### src/rtl/if_fetch_unit.sv
// Instruction-fetch front end: PC owner, imem req/ack handshake, IF/ID feed.
// Optional FETCH_BUF_EN keeps a word that arrives during a stall, so it is not fetched again.
module if_fetch_unit #(
    parameter logic [31:0] RESET_PC = 32'h0000_3000,
    parameter logic [31:0] PC_STEP  = 32'd4
) (
    input  logic        clk,
    input  logic        rst,
    input  logic        PC_IFWrite,
    input  logic        IF_flush,
    input  logic [31:0] target_pc,
    output logic        imem_req,
    output logic [31:0] imem_addr,
    input  logic        imem_ack,
    input  logic [31:0] imem_rdata,
    output logic [31:0] pc_out,
    output logic [31:0] instr_out,
    output logic        fetch_valid
);

    typedef enum logic [1:0] {
        IDLE,
        REQ
`ifdef FETCH_BUF_EN
        , HOLD
`endif
    } state_t;

    state_t      state_reg, state_next;
    logic [31:0] pc_reg, pc_next;
    logic        redir_pend_reg, redir_pend_next;
    logic [31:0] redir_pc_reg, redir_pc_next;
`ifdef FETCH_BUF_EN
    logic [31:0] buf_reg, buf_next;
`endif

    always_ff @(posedge clk) begin
        if (rst) begin
            state_reg      <= IDLE;
            pc_reg         <= RESET_PC;
            redir_pend_reg <= 1'b0;
            redir_pc_reg   <= 32'h0;
`ifdef FETCH_BUF_EN
            buf_reg        <= 32'h0;
`endif
        end else begin
            state_reg      <= state_next;
            pc_reg         <= pc_next;
            redir_pend_reg <= redir_pend_next;
            redir_pc_reg   <= redir_pc_next;
`ifdef FETCH_BUF_EN
            buf_reg        <= buf_next;
`endif
        end
    end

    always_comb begin
        state_next      = state_reg;
        pc_next         = pc_reg;
        redir_pend_next = redir_pend_reg;
        redir_pc_next   = redir_pc_reg;
`ifdef FETCH_BUF_EN
        buf_next        = buf_reg;
`endif
        imem_req        = 1'b0;
        fetch_valid     = 1'b0;
        instr_out       = 32'h0;

        case (state_reg)
            IDLE: begin
                state_next = REQ;
            end
            REQ: begin
                imem_req = 1'b1;
                if (imem_ack) begin
                    if (IF_flush || redir_pend_reg) begin
                        // Word belongs to the squashed path; the redirect wins.
                        pc_next         = IF_flush ? target_pc : redir_pc_reg;
                        redir_pend_next = 1'b0;
                    end else if (PC_IFWrite) begin
                        fetch_valid = 1'b1;
                        instr_out   = imem_rdata;
                        pc_next     = pc_reg + PC_STEP;
                    end else begin
`ifdef FETCH_BUF_EN
                        buf_next   = imem_rdata;
                        state_next = HOLD;
`endif
                        // Without the buffer the word is dropped and the same pc is reissued.
                    end
                end else if (IF_flush) begin
                    // Address must stay stable until ack, so remember the redirect.
                    redir_pend_next = 1'b1;
                    redir_pc_next   = target_pc;
                end
            end
`ifdef FETCH_BUF_EN
            HOLD: begin
                fetch_valid = 1'b1;
                instr_out   = buf_reg;
                if (IF_flush) begin
                    pc_next    = target_pc;
                    buf_next   = 32'h0;
                    state_next = REQ;
                end else if (PC_IFWrite) begin
                    pc_next    = pc_reg + PC_STEP;
                    state_next = REQ;
                end
            end
`endif
            default: begin
                state_next = IDLE;
            end
        endcase
    end

    assign imem_addr = pc_reg;
    assign pc_out    = pc_reg;

endmodule

### config.mk
export PLATFORM = ihp-sg13g2
export DESIGN_NAME = if_fetch_unit
export DESIGN_NICKNAME = d
export VERILOG_FILES = /design/src/rtl/if_fetch_unit.sv
export SDC_FILE = /design/constraint.sdc
export NUM_CORES = 1
export LEC_CHECK = 0
export BUFFER_PORTS_ARGS = -buffer_cell sg13g2_buf_4
export CORE_ASPECT_RATIO = 1.5
export CORE_UTILIZATION = 52
export CTS_BUF_LIST = sg13g2_buf_16
export CTS_CLUSTER_DIAMETER = 200
export DETAILED_ROUTE_END_ITERATION = 6
export PLACE_DENSITY = 0.83
export SLEW_MARGIN = 20
export SYNTH_ARGS = -nofsm -noshare
export SYNTH_HDL_FRONTEND = slang
export SYNTH_SLANG_ARGS = --single-unit
### constraint.sdc
create_clock -name clk -period 1.8 [get_ports clk]
set_input_delay 0.36 -clock clk [delete_from_list [all_inputs] [get_ports clk]]
set_output_delay 0.36 -clock clk [all_outputs]
set_load 0.01 [all_outputs]
==> summary.md <==
| Metric | Value |
|---|---|
| Clk_skew | `~0.0044 ns` |
| Global Route Usage Sum | `0.121` |
| Setup crit start | `imem_addr[13]$_SDFFE_PP1P_` |
| Maximum VDD drop | `~5400 uV` |
| Rows | `38` |
| Die height | `around 180 microns` |
| YS warnings | `1` |
| Crit Path Category | `reg -> reg` |
| Largest area contributor in the netlist | `dfrbpq_1` |
| Largest net degree at the start of global routing | `17` |
| Setup TNS | `0 ns` |
| Global route hottest layer | `Metal2` |
| Synthesized area | `7620 sq um` |
| Final Wtd Congestion | `a little over 0.5` |
| First drt pass iteration count | `5` |
| Post-synthesis register bit count | `66` |
| Detailed-route via count | `4740` |
| Count of final setup violators | `0` |
| RSZ-0062 raised after global routing | `false` |
| Grt ovf | `0` |
| Starting Density | `0.539` |
| Register Area | `3230 sq um` |
| Post-route minimum period | `1.64 ns` |
| Pins Over Slew Limit | `0` |
| Ratio of cells with drive above 1 in the final layout | `0.235` |
| Antenna-violating nets left | `0` |
| Root Driver | `buf_16` |
| Placed inst area | `10400 sq um` |
| Ranking of synthesized cells by area | `dfrbpq_1 42%, buf_1 7.6%, nand2_1 7.3%` |
| Total Power | `about 0.0045 W` |
| Max-fanout violation count | `1` |
| Metal4 usage | `0.00583` |
| Max-cap check violation count | `0` |
| Slew headroom | `0.856` |
| DR WL Metal4 | `1220 microns` |
| Initial antenna violation count | `0` |
| CTS tree | `built` |
| N_diodes | `0` |
| Clk sinks | `66` |
| Hold crit path type | `reg -> reg` |
| 1st-iter DRT viols | `about 490` |
| Synthesized instance count | `about 550` |
| Clk Latency, worst-skew pair | `0.21 ns` |
| Post-CTS setup buffer count | `0` |
| Commonest cells post-synth | `80 x buf_1, 77 x nand2_1, 66 x dfrbpq_1, 57 x a21oi_1, 39 x o21ai_1` |
| Area of the multi-input gates | `3680 sq um` |
| Min-delay src | `redir_pc_reg[5]$_SDFFE_PP0P_` |
| Hold_buf cts | `0` |
| Tap cells | `0` |
| Netlist cell types | `27` |
| Number of vias per cell | `5.90` |
| Status | `finished with violations` |
| Metal2 wire length | `10800 microns` |
| Yosys top cell area share | `0.424` |
| Placed wire-length estimate | `about 17000 microns` |
| Worst-Margin Slew | `0.360 ns` |
| Power per Cell Area | `394 nW/um^2` |
| Die ar. | `24500 sq um` |
| Worst path arrival time | `1.73 ns` |
| Worst Path Required | `1.89 ns` |
| NumNets Final | `860` |
| P&R area growth vs syn | `48.2%` |
| Post-Syn Area per Cell | `13.8 sq um` |
| Crit path capture type | `register` |
| Num ports | `167` |
| GR Util Metal2 | `0.315` |
| TritonCTS buffer count | `17` |
| Core area | `roughly 14000 sq um` |
| First-pass GRT wire length | `32900 microns` |
| WL/cell | `26.4 microns` |
| Residual DRC count | `0` |
| Metal3 Use GR | `0.177` |
| Clk slew on worst S/H paths | `~0.020 ns` |
| CTS resizes | `0` |
| Leakage | `~270 nW` |
| Fmax | `609 MHz` |
| Ys flop type | `dfrbpq_1` |
| Design area | `11300 sq um` |
| Reg2reg start | `imem_addr[13]$_SDFFE_PP1P_` |
| Fin crit share | `0.912` |
| Final WL | `21200 microns` |
| CP max FO | `7` |
| Fin. Hold Viols | `0` |
| Count of input and output buffers | `166` |
| Violated checks | `max-fanout violations` |
| H-tree Lvls | `4` |
| Wire length on Metal3 | `9200 microns` |
| Fill count | `roughly 640` |
| Longest Clk Path Bufs | `2` |
| Most frequent cell after synthesis | `buf_1` |
| Worst Setup Start Kind | `register` |
| Seq/Total Area, Yosys | `0.424` |
| Die width | `about 130 microns` |
| Number of global-route vias before repair | `4651` |
==> report_power, final <==
group	total [W]	switching, W	internal (W)
combinational	0.000434	0.000219	0.000215
clock	0.00193	0.000545	0.00138
sequential	0.00209	0.0000374	0.00205
==> layer usage <==
layer   part of all wire  vias up
Metal1                 -     2372
Metal2              0.51     2149
Metal3              0.43      219
Metal4             0.058        0
Metal5                 0        -
==> worst paths after layout <==
| check | slack (ns) | endpoint | cells past startpoint |
|---|---|---|---|
| worst max register to register | 0.16 | imem_addr[31]$_SDFFE_PP0P_ | 5 |
| worst max-delay path | 0.16 | imem_addr[31]$_SDFFE_PP0P_ | 5 |
| worst min-delay path | 0.29 | redir_pc_reg[5]$_SDFFE_PP0P_ | 2 |
| worst min register to register | 0.29 | redir_pc_reg[5]$_SDFFE_PP0P_ | 2 |
==> kinds of logic after synthesis <==
logic type / Yosys count / share of synthesized area
AO/OA/AOI/OAI: 128 / 0.171
buffers and inverters: 97 / 0.0917
flip-flops: 66 / 0.424
multiplexers: 8 / 0.0191
other: 1 / 0.000953
AND/OR/NAND/NOR: 251 / 0.293
==> final cells by class <==
class | count | share of cell area
clock buffer | 17 | 0.0683
clock inverter | 14 | 0.00675
inverter | 14 | 0.00675
multi-input combinational | 387 | 0.326
sequential | 66 | 0.286
tie | 66 | 0.0424
timing repair buffer | 239 | 0.263
==> through the flow <==
step / cells / util / hold slack, ns / worst slack [ns]
6_report: 803 / 0.799 / 0.294 / 0.159
5_1_grt: 803 / 0.799 / 0.312 / 0.0383
4_1_cts: 803 / 0.799 / 0.295 / 0.0648
3_5_place_dp: 772 / 0.739 / 0.289 / 0.140
3_3_place_gp: 772 / 0.739 / 0.284 / 0.159
2_1_floorplan: 616 / - / 0.275 / 0.254
==> worst max-delay path, stage by stage, from the launching register on <==
cell and delay, ns:
dfrbpq_1 0.23, nand4_1 0.31, nor4_2 0.39, nand4_1 0.33
nor3_1 0.16, nand3b_1 0.10
==> cell usage in the layout, fill, tap and decap left out, drive strengths merged, types with 3 or more instances in the layout <==
cell type  count
nand3b         5
nor4           9
inv           28
nand2b         7
nand2         77
nor2          31
mux2           8
and3          12
and4           3
a21oi         57
a22oi          5
buf          256
or2            4
a221oi        18
dfrbpq        66
and2          36
nand4         17
nor3          23
nand3         24
o21ai         39
tiehi         66
a21o           9
Note: power is estimated with default switching activity, not from simulation.
